## config.mk

```make
export PLATFORM = asap7
export DESIGN_NAME = fetch_sequencer
export DESIGN_NICKNAME = d
export VERILOG_FILES = /design/src/rtl/fetch_pkg.sv /design/src/rtl/fetch_fifo.sv /design/src/rtl/fetch_sequencer.sv
export SDC_FILE = /design/constraint.sdc
export NUM_CORES = 1
export LEC_CHECK = 0
export BUFFER_PORTS_ARGS = -buffer_cell BUFx2_ASAP7_75t_R
export CORE_MARGIN = 2
export CORE_UTILIZATION = 50
export CORNER = BC
export CTS_CLUSTER_DIAMETER = 50
export CTS_CLUSTER_SIZE = 14
export DETAILED_ROUTE_END_ITERATION = 16
export HOLD_SLACK_MARGIN = 6.0
export PLACE_DENSITY = 0.7
export SYNTH_ARGS = -nofsm -noshare
export SYNTH_HDL_FRONTEND = slang
export SYNTH_SLANG_ARGS = --single-unit
export TNS_END_PERCENT = 10
```

## constraint.sdc

```tcl
# times in ps, capacitances in fF
create_clock -name clk -period 680 [get_ports clk]
set_clock_uncertainty 10 [all_clocks]
set_input_delay 136 -clock clk [delete_from_list [all_inputs] [get_ports clk]]
set_output_delay 136 -clock clk [all_outputs]
set_load 2 [all_outputs]
```

## src/rtl/fetch_pkg.sv

```systemverilog
// Shared types and constants for the instruction fetch front end.
package fetch_pkg;

  localparam int X_LENGTH = 32;

  localparam logic [X_LENGTH-1:0] NOP_INSTR = 32'h0000_0013;
  localparam logic [X_LENGTH-1:0] PC_STEP   = 32'd4;

  typedef struct packed {
    logic [X_LENGTH-1:0] pc;
    logic [X_LENGTH-1:0] instruction;
  } fetch_entry_t;

  // Word-align an address by clearing the two byte-offset bits.
  function automatic logic [X_LENGTH-1:0] align_pc(input logic [X_LENGTH-1:0] addr);
    return {addr[X_LENGTH-1:2], 2'b00};
  endfunction

endpackage

```

## src/rtl/fetch_fifo.sv

```systemverilog
// Synchronous FIFO of fetch entries with a single-cycle flush.
// DEPTH must be a power of two so the pointers wrap naturally.
module fetch_fifo
  import fetch_pkg::*;
#(
  parameter  int DEPTH = 4,
  localparam int PTR_W = $clog2(DEPTH),
  localparam int CNT_W = PTR_W + 1
) (
  input  logic              clk,
  input  logic              rst,
  input  logic              flush,
  input  logic              push,
  input  fetch_entry_t      push_data,
  input  logic              pop,
  output fetch_entry_t      head_data,
  output logic [CNT_W-1:0]  count,
  output logic              empty,
  output logic              full
);

  logic [PTR_W-1:0] wr_ptr_q, wr_ptr_d;
  logic [PTR_W-1:0] rd_ptr_q, rd_ptr_d;
  logic [CNT_W-1:0] count_q, count_d;
  fetch_entry_t     mem_q [DEPTH];
  fetch_entry_t     mem_d [DEPTH];

  logic do_push;
  logic do_pop;

  assign empty     = (count_q == '0);
  assign full      = (count_q == CNT_W'(DEPTH));
  assign count     = count_q;
  assign head_data = mem_q[rd_ptr_q];

  assign do_pop  = pop && !empty;
  assign do_push = push && (!full || do_pop);

  // Next-state for storage, pointers and count; flush overrides everything.
  always_comb begin
    mem_d    = mem_q;
    wr_ptr_d = wr_ptr_q;
    rd_ptr_d = rd_ptr_q;
    count_d  = count_q;
    if (flush) begin
      wr_ptr_d = '0;
      rd_ptr_d = '0;
      count_d  = '0;
    end else begin
      if (do_push) begin
        mem_d[wr_ptr_q] = push_data;
        wr_ptr_d        = wr_ptr_q + 1'b1;
      end
      if (do_pop) begin
        rd_ptr_d = rd_ptr_q + 1'b1;
      end
      count_d = count_q + CNT_W'(do_push) - CNT_W'(do_pop);
    end
  end

  // Pointer and count registers, cleared by reset.
  always_ff @(posedge clk) begin
    if (rst) begin
      wr_ptr_q <= '0;
      rd_ptr_q <= '0;
      count_q  <= '0;
    end else begin
      wr_ptr_q <= wr_ptr_d;
      rd_ptr_q <= rd_ptr_d;
      count_q  <= count_d;
    end
  end

  // Entry storage; contents are don't-care while the count says empty.
  always_ff @(posedge clk) begin
    mem_q <= mem_d;
  end

endmodule

```

## src/rtl/fetch_sequencer.sv

```systemverilog
// Fetch front end: owns the PC, pairs ROM words with their PC, queues
// them toward decode and applies redirects from execute.
// QUEUE_DEPTH must be a power of two and at least 2.
module fetch_sequencer
  import fetch_pkg::*;
#(
  parameter  logic [X_LENGTH-1:0] RESET_VECTOR = 32'h0000_0000,
  parameter  int                  QUEUE_DEPTH  = 4,
  localparam int                  CNT_W        = $clog2(QUEUE_DEPTH) + 1
) (
  input  logic                clk,
  input  logic                rst,
  output logic [X_LENGTH-1:0] pc,
  input  logic [X_LENGTH-1:0] instruction,
  input  logic                redirect_valid,
  input  logic [X_LENGTH-1:0] redirect_pc,
  output logic                out_valid,
  input  logic                out_ready,
  output logic [X_LENGTH-1:0] out_pc,
  output logic [X_LENGTH-1:0] out_instruction,
  output logic [CNT_W-1:0]    occupancy
);

  logic [X_LENGTH-1:0] pc_q, pc_d;
  logic                inflight_q, inflight_d;
  logic [X_LENGTH-1:0] inflight_pc_q, inflight_pc_d;

  logic [CNT_W-1:0] fifo_count;
  logic             fifo_empty;
  logic             fifo_full;
  fetch_entry_t     fifo_head;
  fetch_entry_t     capture_entry;

  logic [CNT_W-1:0] credits_used;
  logic             issue;
  logic             capture;
  logic             consume;

  // A slot is reserved for every outstanding fetch, so a returning word
  // always finds room in the queue.
  assign credits_used = fifo_count + CNT_W'(inflight_q);
  assign issue        = !redirect_valid && (credits_used < CNT_W'(QUEUE_DEPTH));
  assign capture      = inflight_q && !redirect_valid;
  assign consume      = out_valid && out_ready && !redirect_valid;

  assign capture_entry.pc          = inflight_pc_q;
  assign capture_entry.instruction = instruction;

  fetch_fifo #(
    .DEPTH (QUEUE_DEPTH)
  ) u_fifo (
    .clk       (clk),
    .rst       (rst),
    .flush     (redirect_valid),
    .push      (capture),
    .push_data (capture_entry),
    .pop       (consume),
    .head_data (fifo_head),
    .count     (fifo_count),
    .empty     (fifo_empty),
    .full      (fifo_full)
  );

  // Outputs come straight from registers; an empty queue presents a NOP at PC 0.
  assign pc              = pc_q;
  assign out_valid       = !fifo_empty;
  assign out_pc          = fifo_empty ? '0 : fifo_head.pc;
  assign out_instruction = fifo_empty ? NOP_INSTR : fifo_head.instruction;
  assign occupancy       = fifo_count;

  // PC and in-flight tracking; a redirect discards the pending word and
  // restarts at the aligned target without issuing in the same cycle.
  always_comb begin
    pc_d          = pc_q;
    inflight_d    = 1'b0;
    inflight_pc_d = inflight_pc_q;
    if (redirect_valid) begin
      pc_d = align_pc(redirect_pc);
    end else if (issue) begin
      pc_d          = pc_q + PC_STEP;
      inflight_d    = 1'b1;
      inflight_pc_d = pc_q;
    end
  end

  // PC and in-flight registers with synchronous reset.
  always_ff @(posedge clk) begin
    if (rst) begin
      pc_q          <= RESET_VECTOR;
      inflight_q    <= 1'b0;
      inflight_pc_q <= '0;
    end else begin
      pc_q          <= pc_d;
      inflight_q    <= inflight_d;
      inflight_pc_q <= inflight_pc_d;
    end
  end

endmodule
```

**After elaboration in Yosys (flattened, before gate mapping)**

Index checks and enable logic that the tools add are counted.
W data, S select, Z words.

- Flip-flop bits (word level): 328
- Input port bits: 68
- Output and inout port bits: 100
- Word-level logic and storage cells: 56

- Add/sub/neg operators: 6
- $lt $le $gt $ge: 4
- Eq/ne operators: 1
- Muxes and demuxes: 11
- Bitwise gates (word level): 3
- Reduce and logical (&&, ||, !) cells: 16

Operator list:

| cell | number |
|---|---|
| $bwmux W256 | 1 |
| $mux W64 | 3 |
| $bmux W64 S2 | 1 |
| $demux W64 S2 | 1 |
| $mux W32 | 4 |
| $add A32 B3 Y32 const B | 1 |
| $logic_and A1 B1 Y1 | 7 |
| $add A3 B1 Y3 | 2 |
| $ge A3 B3 Y1 const B | 2 |
| $not A2 Y3 | 2 |
| $add A2 B1 Y2 const B | 2 |
| $reduce_and A2 Y1 | 2 |
| $eq A3 B3 Y1 const B | 1 |
| $logic_not A1 Y1 | 3 |
| $logic_not A3 Y1 | 1 |
| $lt A3 B1 Y1 const B | 1 |
| $lt A3 B3 Y1 const B | 1 |
| $sub A3 B1 Y3 | 1 |
| $reduce_bool A2 Y1 | 1 |
| $reduce_or A2 Y1 | 1 |
| $logic_or A1 B1 Y1 | 1 |
| $mux W1 | 1 |
| $not A1 Y1 | 1 |

**Longest topological paths before layout**

Gate-level depths: netlist of run 1.

- Depth in word-level cells: 9
- Gate-level depth with buffers: 8
- Gate-level depth less buffers: 5

**By module**

A second synthesis of run 1 with hierarchy kept.

- Cell total of the unflattened synthesis: 1,969
- Area, all modules: 240.468 µm²

Modules (own cells, without submodules):

| module | times used | cells an instance | area each (µm²) | seq. area each (µm²) |
|---|---|---|---|---|
| fetch_fifo | 1 | 1,479 | 184.802 | 76.691 |
| fetch_sequencer | 1 | 490 | 55.666 | 17.788 |

**Worst setup path after synthesis of run 1**

OpenSTA, ideal clock, no wires.

- Kind: reg2out
- From: register u_fifo.rd_ptr_q[0]
- To: output port out_instruction[10]
- Data arrival time: 154.7 ps
- Data required time: 534.0 ps
- Slack: 379.3 ps
- Cell stages (with the launch flop): 7
- Path buffers: 3
- Path through: DFFHQNx1 > BUFx2 > BUFx2 > BUFx2 > NAND2x1 > OA211x2 > OA21x2

- Cells in the longest elaborated chain, start to end: 5

RTL lines:

| item | line | RTL |
|---|---|---|
| from (decl) | fetch_fifo.sv:23 | `logic [PTR_W-1:0] rd_ptr_q, rd_ptr_d;` |
| from (signal assigned) | fetch_fifo.sv:69 | `rd_ptr_q <= rd_ptr_d;` |
| $not A2 Y3 (not written as such) | fetch_fifo.sv:34 | `assign head_data = mem_q[rd_ptr_q];` |
| $bmux W64 S2 | fetch_fifo.sv:34 |  |
| $mux W64 (not written as such) (2 in a row) | fetch_fifo.sv:34 |  |
| $mux W32 | fetch_sequencer.sv:68 | `assign out_instruction = fifo_empty ? NOP_INSTR : fifo_head.instruction;` |
| to (decl) | fetch_sequencer.sv:20 | `output logic [X_LENGTH-1:0] out_instruction,` |

No other way between the ends. The select of a mux whose other input is x is not followed.

**Worst setup path in the final report of run 1**

- From: register u_fifo.rd_ptr_q[1]
- To: output port out_instruction[0]

The elaborated chain is that of the path after synthesis.

==> impl_metrics.ini, run 1 <==
[sta]
rsz0062_at_grt = false
setup_viol = 0
max_freq_ghz = 1.864
slew_headroom = 0.2090
finalHoldViolations = 0
worst_slew_pin_slew_ps = 253.1
fin_crit_ps = 536.6
fin_tns_setup_ps = 0
post-route-period-util = 0.7891
slew_viol_final = 0
setup_slack_ps = 143.4

[power]
pwr-share-comb = 0.137
p_int_w = 0.001095
p_clk_frac = 0.288
switching_share = 0.2477
peakVddDrop_mv = 2.751
leakage_nw = 158.0
p_sw_w = 0.0003605
finalPower_w = 0.001455
power_density_nw_per_um2 = 6369
seqPwrFrac = 0.575

[finish]
drive_gt1_frac = 0.3790
fin_nets = 1831
final_cell_mix = 315 x DFFHQNx1, 221 x NAND2x1, 171 x INVx1, 171 x BUFx2, 156 x OA211x2
syn_to_final_growth_pct = 6.179
final_util = 0.5384
final_common_cell = DFFHQNx1
antenna_cells = 0

[logic_synthesis]
synthCells = 1691
synth-seq-area-share = 0.4282
async_flop_share = 0
avgSynthCellArea_um2 = 0.1273
netlist_area_um2 = 215.2
ys_types = 35
synthFlopType = DFFHQNx1
synth-seq-cells = 316
yosys_warnings = 1

[critical_path]
reg2reg_depth = 5
reg2reg_from = u_fifo.count[1]
crit_path_frequent_cell = BUFx3
critPathCaptureType = primary output
cp-start-kind = register
crit_required_ps = 534
cp.arrival_ps = 391
crit_path_start = u_fifo.rd_ptr_q[1]
endpoint = out_instruction[0]
slowest_stage = INVx1
slowest_delay_ps = 78
critPathKind = reg2out
r2r_slack_ps = 355
reg2reg_to = inflight_pc_q[13]
worstPathCellList = BUFx3, INVx1, BUFx3, OA211x2, OR3x1, BUFx2
path_max_fanout = 63

[route]
routed_wl_mm = 4.587
drc = 0
vias = 14570
final_antenna_net_count = 0
drt-pass1-iter-count = 4
viasPerCell = 7.567
drt_first_iter_violations = 328
routedWlPerCell_um = 2.383

[clock_tree]
clockBufferDepth = 3
clock_sinks = 316
path_clk_slew_ps = 15
insertion_delay_ps = 76
cts_hold_buf = 0
htreeDepth = 1
root_buffer = BUFx4
cts_resized = 0
numCtsBuffers = 26
cts_tree = done
cts_setup_buffers = 0

[status]
status = finished clean

[die]
io_pins = 168
die_x_um = 24.75
num_rows = 76
start_util = 0.5070
die_y_um = 24.75
die-area_um2 = 612.3
core_um2 = 424.4

[global_route]
grt_pass1_vias = 13220
grt_pass1_wl_mm = 7.056
grt_usage = 0.08694
gr-total-overflow = 0
grt_max_degree = 69

[place]
place_ws_ps = 217.0
place_congestion = 0.5564
io_buffers = 161
dp_hpwl_mm = 2.938

[job]
max-cap-violations = 0

[hold_path]
holdCritPathClass = reg2reg
logic make-up after synthesis:
group	share of synthesized area
other cells	0.0002033
compound gates	0.2585
buf+inv	0.08056
simple gates	0.2227
flops	0.4282
xor+xnor	0.009825
stage by stage:
| step | instance area, um^2 | std cells | hold slack, ps |
|---|---|---|---|
| floorplan | 215.3 | 1694 | 25.45 |
| global route | 228.5 | 1925 | 27.10 |
| CTS | 228.5 | 1925 | 26.74 |
| finish | 228.5 | 1925 | 26.59 |
| global placement | 223.1 | 1887 | 26.11 |
| detailed placement | 223.1 | 1887 | 26.44 |
power by group through the flow:
stage	clock (W)	combinational (W)	sequential [W]
after floorplan	0	0.000169	0.000854
after detailed placement	0	0.000199	0.000860
after global placement	0	0.000197	0.000860
after CTS	0.000423	0.000200	0.000838
final	0.000419	0.000199	0.000837
after global routing	0.000442	0.000210	0.000840
worst min path at each step:
stage / start / endpoint / slack [ps] / cells after the start
2_1_floorplan: u_fifo.mem_q[101] / u_fifo.mem_q[101] / 25 / 1
3_3_place_gp: u_fifo.mem_q[106] / u_fifo.mem_q[106] / 26 / 1
3_5_place_dp: u_fifo.mem_q[232] / u_fifo.mem_q[232] / 26 / 1
4_1_cts: u_fifo.mem_q[105] / u_fifo.mem_q[105] / 27 / 1
5_1_grt: u_fifo.mem_q[123] / u_fifo.mem_q[123] / 27 / 1
6_report: u_fifo.mem_q[250] / u_fifo.mem_q[250] / 27 / 1
flip-flops by register name, indices dropped and copies added (netlist names):
signal           flops
u_fifo.rd_ptr_q      2
u_fifo.count         3
inflight_pc_q       30
pc                  30
inflight_q           1
u_fifo.mem_q       248
u_fifo.wr_ptr_q      2
final cells by class:
cell class	count	area, um^2
fillers	2239	195.9
clock inverters	1	0.1021
flip-flops and latches	316	92.17
repair buffers	174	13.17
inverters	171	7.480
multi-input cells	1070	105.7
well taps	152	4.432
clock buffers	37	5.234
tie cells	4	0.1750
worst max-delay path: cells and delay by family (launching register included):
kind | cells | cell delay, ps
AO/OA/AOI/OAI | 1 | 43
buffers and inverters | 4 | 200
flip-flops | 1 | 36
AND/OR/NAND/NOR | 1 | 23
cell usage after synthesis, types with 6 or more instances:
| cell type | count | area, um^2 |
|---|---|---|
| NAND2x1 | 221 | 19.33 |
| OA211x2 | 156 | 18.20 |
| OA21x2 | 131 | 13.37 |
| AND3x1 | 17 | 1.487 |
| INVx1 | 171 | 7.480 |
| OR4x1 | 15 | 1.531 |
| DFFHQNx1 | 316 | 92.15 |
| AO21x1 | 144 | 12.60 |
| OAI21x1 | 6 | 0.6998 |
| OR2x2 | 16 | 1.400 |
| NOR2x1 | 75 | 6.561 |
| XNOR2x2 | 11 | 1.764 |
| BUFx2 | 128 | 9.331 |
| OR3x1 | 36 | 3.149 |
| AOI21x1 | 69 | 8.048 |
| NOR3x1 | 7 | 1.123 |
| AO32x1 | 6 | 0.6998 |
| AND2x2 | 133 | 11.63 |
layer usage:
layer / GRT usage / wire [um] / vias to the layer above
M1: - / - / 5743
M2: 0.2107 / 1856 / 7938
M3: 0.1702 / 2134 / 754
M4: 0.02237 / 443 / 131
M5: 0.02037 / 153 / 0
M6: 0 / 0 / 0
M7: 0 / 0 / -
No activity file was read; power rests on OpenSTA's default activity.
==> run 2, diff against run 1 <==
ABC_AREA = 1   (was unset)
clock period = 560 ps   (was 680 ps; I/O delays follow)
==> impl_metrics.ini, run 2 <==
[route]
drt_first_iter_violations = 216
wl_m3_mm = 2.060
vias = 14700
routedWlPerCell_um = 2.323
drc = 0
wl_m2_mm = 1.892
routed_wl_mm = 4.523
drt-pass1-iter-count = 4
final_antenna_net_count = 0
viasPerCell = 7.550
wl_m4_um = 477

[critical_path]
cp-start-kind = register
crit_path_frequent_cell = AO21x1
critPathKind = reg2out
slowest_stage = BUFx3
r2r_slack_ps = 227
reg2reg_from = u_fifo.count[2]
path_max_fanout = 52
reg2reg_to = u_fifo.mem_q[198]
timing.critical_path.buf_inv = 3
cp.arrival_ps = 323
crit_required_ps = 438
critPathCaptureType = primary output
reg2reg_depth = 7
critPathTopFamily = buffers and inverters
worstPathCellList = INVx2, BUFx3, AO21x1, AO21x1, AOI21x1, BUFx2
slowest_delay_ps = 56

[clock_tree]
numCtsBuffers = 26
root_buffer = BUFx4
htreeDepth = 1
path_clk_slew_ps = 15
cts_setup_buffers = 0
cts_tree = done
clockBufferDepth = 3
cts_resized = 0
cts_hold_buf = 0
insertion_delay_ps = 78
clock_sinks = 316

[logic_synthesis]
synthCells = 1710
ys_types = 31
avgSynthCellArea_um2 = 0.1287
synth-seq-cells = 316
synthFlopType = DFFHQNx1
yosysMostFrequentCell = DFFHQNx1
synth_area_leaders = DFFHQNx1 42%, OA21x2 13%, NAND2x1 12%, AO21x1 11%, AOI21x1 5.2%
synth_top_area_frac = 0.4185
synth_common_cells = 316 x DFFHQNx1, 303 x NAND2x1, 276 x AO21x1
async_flop_share = 0
netlist_area_um2 = 220.2
yosys_warnings = 1
synth-seq-area-share = 0.4185
yosysTopAreaCell = DFFHQNx1

[finish]
syn_to_final_growth_pct = 5.497
final_cell_mix = 315 x DFFHQNx1, 303 x NAND2x1, 276 x AO21x1
largest_register_ffs = 248
drive_gt1_frac = 0.2956
antenna_cells = 0
top_register = u_fifo.mem_q
fillers = 2244
fin_nets = 1860
final_common_cell = DFFHQNx1

[sta]
finalHoldViolations = 0
worst_slew_pin_slew_ps = 222.5
slew_viol_final = 0
fin_crit_ps = 445.4
setup_viol = 0
whs_ps = 31.21
post-route-period-util = 0.7954
max_freq_ghz = 2.245
fin_tns_setup_ps = 0
slew_headroom = 0.3046
rsz0062_at_grt = false

[die]
num_rows = 77
io_pins = 168
die-area_um2 = 624.2
start_util = 0.5067
die_y_um = 24.98
core_um2 = 434.5
die_x_um = 24.98

[power]
leakage_nw = 143.1
peakVddDrop_mv = 2.932
power_density_nw_per_um2 = 7627
finalPower_w = 0.001771

[place]
dp_hpwl_mm = 2.940
io_buffers = 161
place_congestion = 0.5370

[hold_path]
min_to = inflight_pc_q[24]
holdCritPathClass = reg2reg
hold_depth = 1
hp-start = inflight_pc_q[24]

[status]
status = finished clean

[global_route]
grt_usage = 0.08555
gr-total-overflow = 0
grt_pass1_wl_mm = 7.099
grt_max_degree = 124
grt_pass1_vias = 13380

[job]
max-cap-violations = 0
run 2: cell count changes in the layout (fill, tap and decap cells not counted), moves of 66 or more:
| cell | previous run | this run |
|---|---|---|
| NAND2x1 | 221 | 303 |
| AO21x1 | 144 | 276 |
| AND2x2 | 133 | 26 |
| INVx1 | 171 | 105 |
| OA21x2 | 131 | 272 |
| OA211x2 | 156 | 7 |
run 2: stage by stage:
stage	setup slack [ps]	utilization	instances	area, um^2
2_1_floorplan	275.3	-	1713	220.3
3_3_place_gp	132.2	0.5238	1918	227.6
3_5_place_dp	132.7	0.5238	1918	227.6
4_1_cts	116.8	0.5346	1947	232.3
5_1_grt	101.7	0.5346	1947	232.3
6_report	114.6	0.5346	1947	232.3
run 2: cell families after synthesis:
group	count (synthesis)	share of synthesized area
AO/OA/AOI/OAI	697	0.3189
XOR/XNOR	2	0.001457
buffers and inverters	241	0.07430
flip-flops	316	0.4185
other	1	0.0001987
AND/OR/NAND/NOR	453	0.1866
run 2: final cells by class:
class	instances	area, um^2	share of cell area
Multi-Input combinational cell	1152	111.7	0.4809
Inverter	111	4.986	0.02147
Tie cell	4	0.1750	0.0007533
Tap cell	154	4.491	0.01933
Clock buffer	28	4.578	0.01971
Timing Repair Buffer	181	14.07	0.06058
Clock inverter	1	0.1021	0.0004394
Sequential cell	316	92.16	0.3968
run 2: worst max path at each step:
stage                                   from  slack, ps  depth (start not counted)                  to
after floorplan               redirect_valid        275                          9   u_fifo.mem_q[151]
after global placement        redirect_valid        132                          7    u_fifo.mem_q[57]
after detailed placement      redirect_valid        133                          7    u_fifo.mem_q[61]
after CTS                 u_fifo.rd_ptr_q[1]        117                          6          out_pc[30]
after global routing      u_fifo.rd_ptr_q[1]        102                          6          out_pc[30]
final                     u_fifo.rd_ptr_q[1]        115                          6  out_instruction[3]
run 2: per-layer routing:
| metal | vias to the layer above | track usage | part of all wire |
|---|---|---|---|
| M1 | 5814 | - | - |
| M2 | 8072 | 0.2122 | 0.42 |
| M3 | 714 | 0.1633 | 0.46 |
| M4 | 99 | 0.02966 | 0.11 |
| M5 | 0 | 0.01248 | 0.021 |
| M6 | 0 | 0 | 0 |
| M7 | - | 0 | 0 |
run 2: report_power, final:
| group | switching [W] | internal, W | leakage [nW] |
|---|---|---|---|
| clock network | 0.000270 | 0.000211 | 4.01 |
| logic | 0.000123 | 0.000164 | 93.8 |
| registers | 0.0000528 | 0.000951 | 45.3 |
| total | 0.000446 | 0.00133 | 143 |
run 2: worst register-to-register path, stage by stage (launching register included):
cell	delay, ps
DFFHQNx1	62
INVx4	14
NAND2x1	14
OAI21x1	24
OR3x4	67
BUFx6f	63
NAND2x1	51
OA21x2	18
==> run 3, diff against run 2 <==
ABC_AREA = 0   (was 1)
clock period = 460 ps   (was 560 ps; I/O delays follow)
==> impl_metrics.ini, run 3 (synthesis gave the netlist of run 1 again) <==
[status]
status = finished clean

[route]
vias = 14510
routed_wl_mm = 4.529
wl_m4_um = 442
final_antenna_net_count = 0
drt-pass1-iter-count = 4
routedWlPerCell_um = 2.332
drt_first_iter_violations = 341
wl_m2_mm = 1.812
viasPerCell = 7.471
wl_m3_mm = 2.086
drc = 0

[place]
post_dp_cell_area_um2 = 224.8
dp_hpwl_mm = 3.020
place_ws_ps = 112.1
io_buffers = 161
place_congestion = 0.5581

[clock_tree]
insertion_delay_ps = 75
cts_resized = 0
numCtsBuffers = 26
cts_hold_buf = 0
root_buffer = BUFx4
cts_tree = done
htreeDepth = 1
clockBufferDepth = 3
path_clk_slew_ps = 16
clock_sinks = 316
cts_setup_buffers = 0

[global_route]
grt_max_degree = 57
grt_pass1_vias = 13300
grt_usage = 0.08616
gr-total-overflow = 0
grt_pass1_wl_mm = 7.010

[sta]
setup_viol = 0
fin_tns_setup_ps = 0
post-route-period-util = 0.9078
rsz0062_at_grt = false
max_freq_ghz = 2.395
worst_slew_pin_slew_ps = 202.2
setup_slack_ps = 42.39
slew_viol_final = 0
finalHoldViolations = 0
slew_headroom = 0.3683
fin_crit_ps = 417.6

[power]
pwr-share-comb = 0.137
peakVddDrop_mv = 3.180
p_sw_w = 0.0005302
switching_share = 0.2469
seqPwrFrac = 0.576
p_clk_frac = 0.287
power_density_nw_per_um2 = 9330
finalPower_w = 0.002147
leakage_nw = 160.3
p_int_w = 0.001617

[finish]
seqCellArea_um2 = 92.17
antenna_cells = 0
fillers = 2229
top_register = u_fifo.mem_q
final_common_cell = DFFHQNx1
syn_to_final_growth_pct = 6.952
multi_input_area_um2 = 105.7
largest_register_ffs = 248
fin_nets = 1848
design_area_um2 = 230.1
drive_gt1_frac = 0.3849
final_cell_mix = 315 x DFFHQNx1, 221 x NAND2x1, 171 x INVx1, 171 x BUFx2, 156 x OA211x2

[die]
num_rows = 76
core_um2 = 424.4
die_x_um = 24.75
die_y_um = 24.75
start_util = 0.5070
io_pins = 168
die-area_um2 = 612.3

[critical_path]
cp-start-kind = register
crit_required_ps = 358
reg2reg_depth = 6
cp.arrival_ps = 316
path_max_fanout = 45
critPathCaptureType = primary output
critPathKind = reg2out

[job]
max-cap-violations = 0

[hold_path]
hold_depth = 3
holdCritPathClass = in2reg
-- run 3: cell count changes in the layout (fill, tap and decap cells not counted), moves of 15 or more --
cell     change
NAND2x1     -82
INVx1       +66
AND2x2     +107
OA211x2    +149
OR3x1       +33
AOI21x1     -30
OR2x2       +15
OA21x2     -141
AO21x1     -132
-- run 3: final cells by class --
cell class | count | share of cell area
multi-input cells | 1070 | 0.4594
flip-flops and latches | 316 | 0.4005
repair buffers | 191 | 0.06443
inverters | 171 | 0.03250
clock buffers | 37 | 0.02274
well taps | 152 | 0.01926
tie cells | 4 | 0.0007602
clock inverters | 1 | 0.0004435
-- run 3: path summary, 6_finish.rpt --
path / from / end / slack (ps)
worst min register to register: u_fifo.mem_q[105] / u_fifo.mem_q[105] / 26
worst max register to register: u_fifo.count[1] / inflight_pc_q[10] / 143
worst min-delay path: redirect_pc[23] / pc[23] / 18
worst max-delay path: u_fifo.rd_ptr_q[0] / out_pc[13] / 42
-- run 3: layer usage --
metal  vias up  global-route usage
M1        5778                   -
M2        7844              0.2032
M3         753              0.1697
M4         128             0.02518
M5           4             0.02199
M6           2                   0
M7           -                   0
-- run 3: power by group through the flow --
stage	Clock [W]	Combinational [W]	Sequential (W)
floorplan	0	0.000249	0.00126
global placement	0	0.000290	0.00127
detailed placement	0	0.000293	0.00127
CTS	0.000624	0.000295	0.00124
global route	0.000651	0.000309	0.00124
finish	0.000617	0.000294	0.00124
-- run 3: worst max-delay path, cell delays in order (launching register included) --
cell and delay (ps):
DFFHQNx3 86, BUFx3 50, NAND2x1 25, OA211x2 23
OA21x2 17, BUFx2 15
-- run 3: stage by stage --
| step | hold WS (ps) | std cells | utilization |
|---|---|---|---|
| finish | 18.03 | 1942 | 0.5423 |
| global route | 12.74 | 1942 | 0.5423 |
| CTS | 15.19 | 1942 | 0.5423 |
| detailed placement | 26.49 | 1904 | 0.5297 |
| global placement | 26.11 | 1904 | 0.5297 |
| floorplan | 25.45 | 1694 | - |
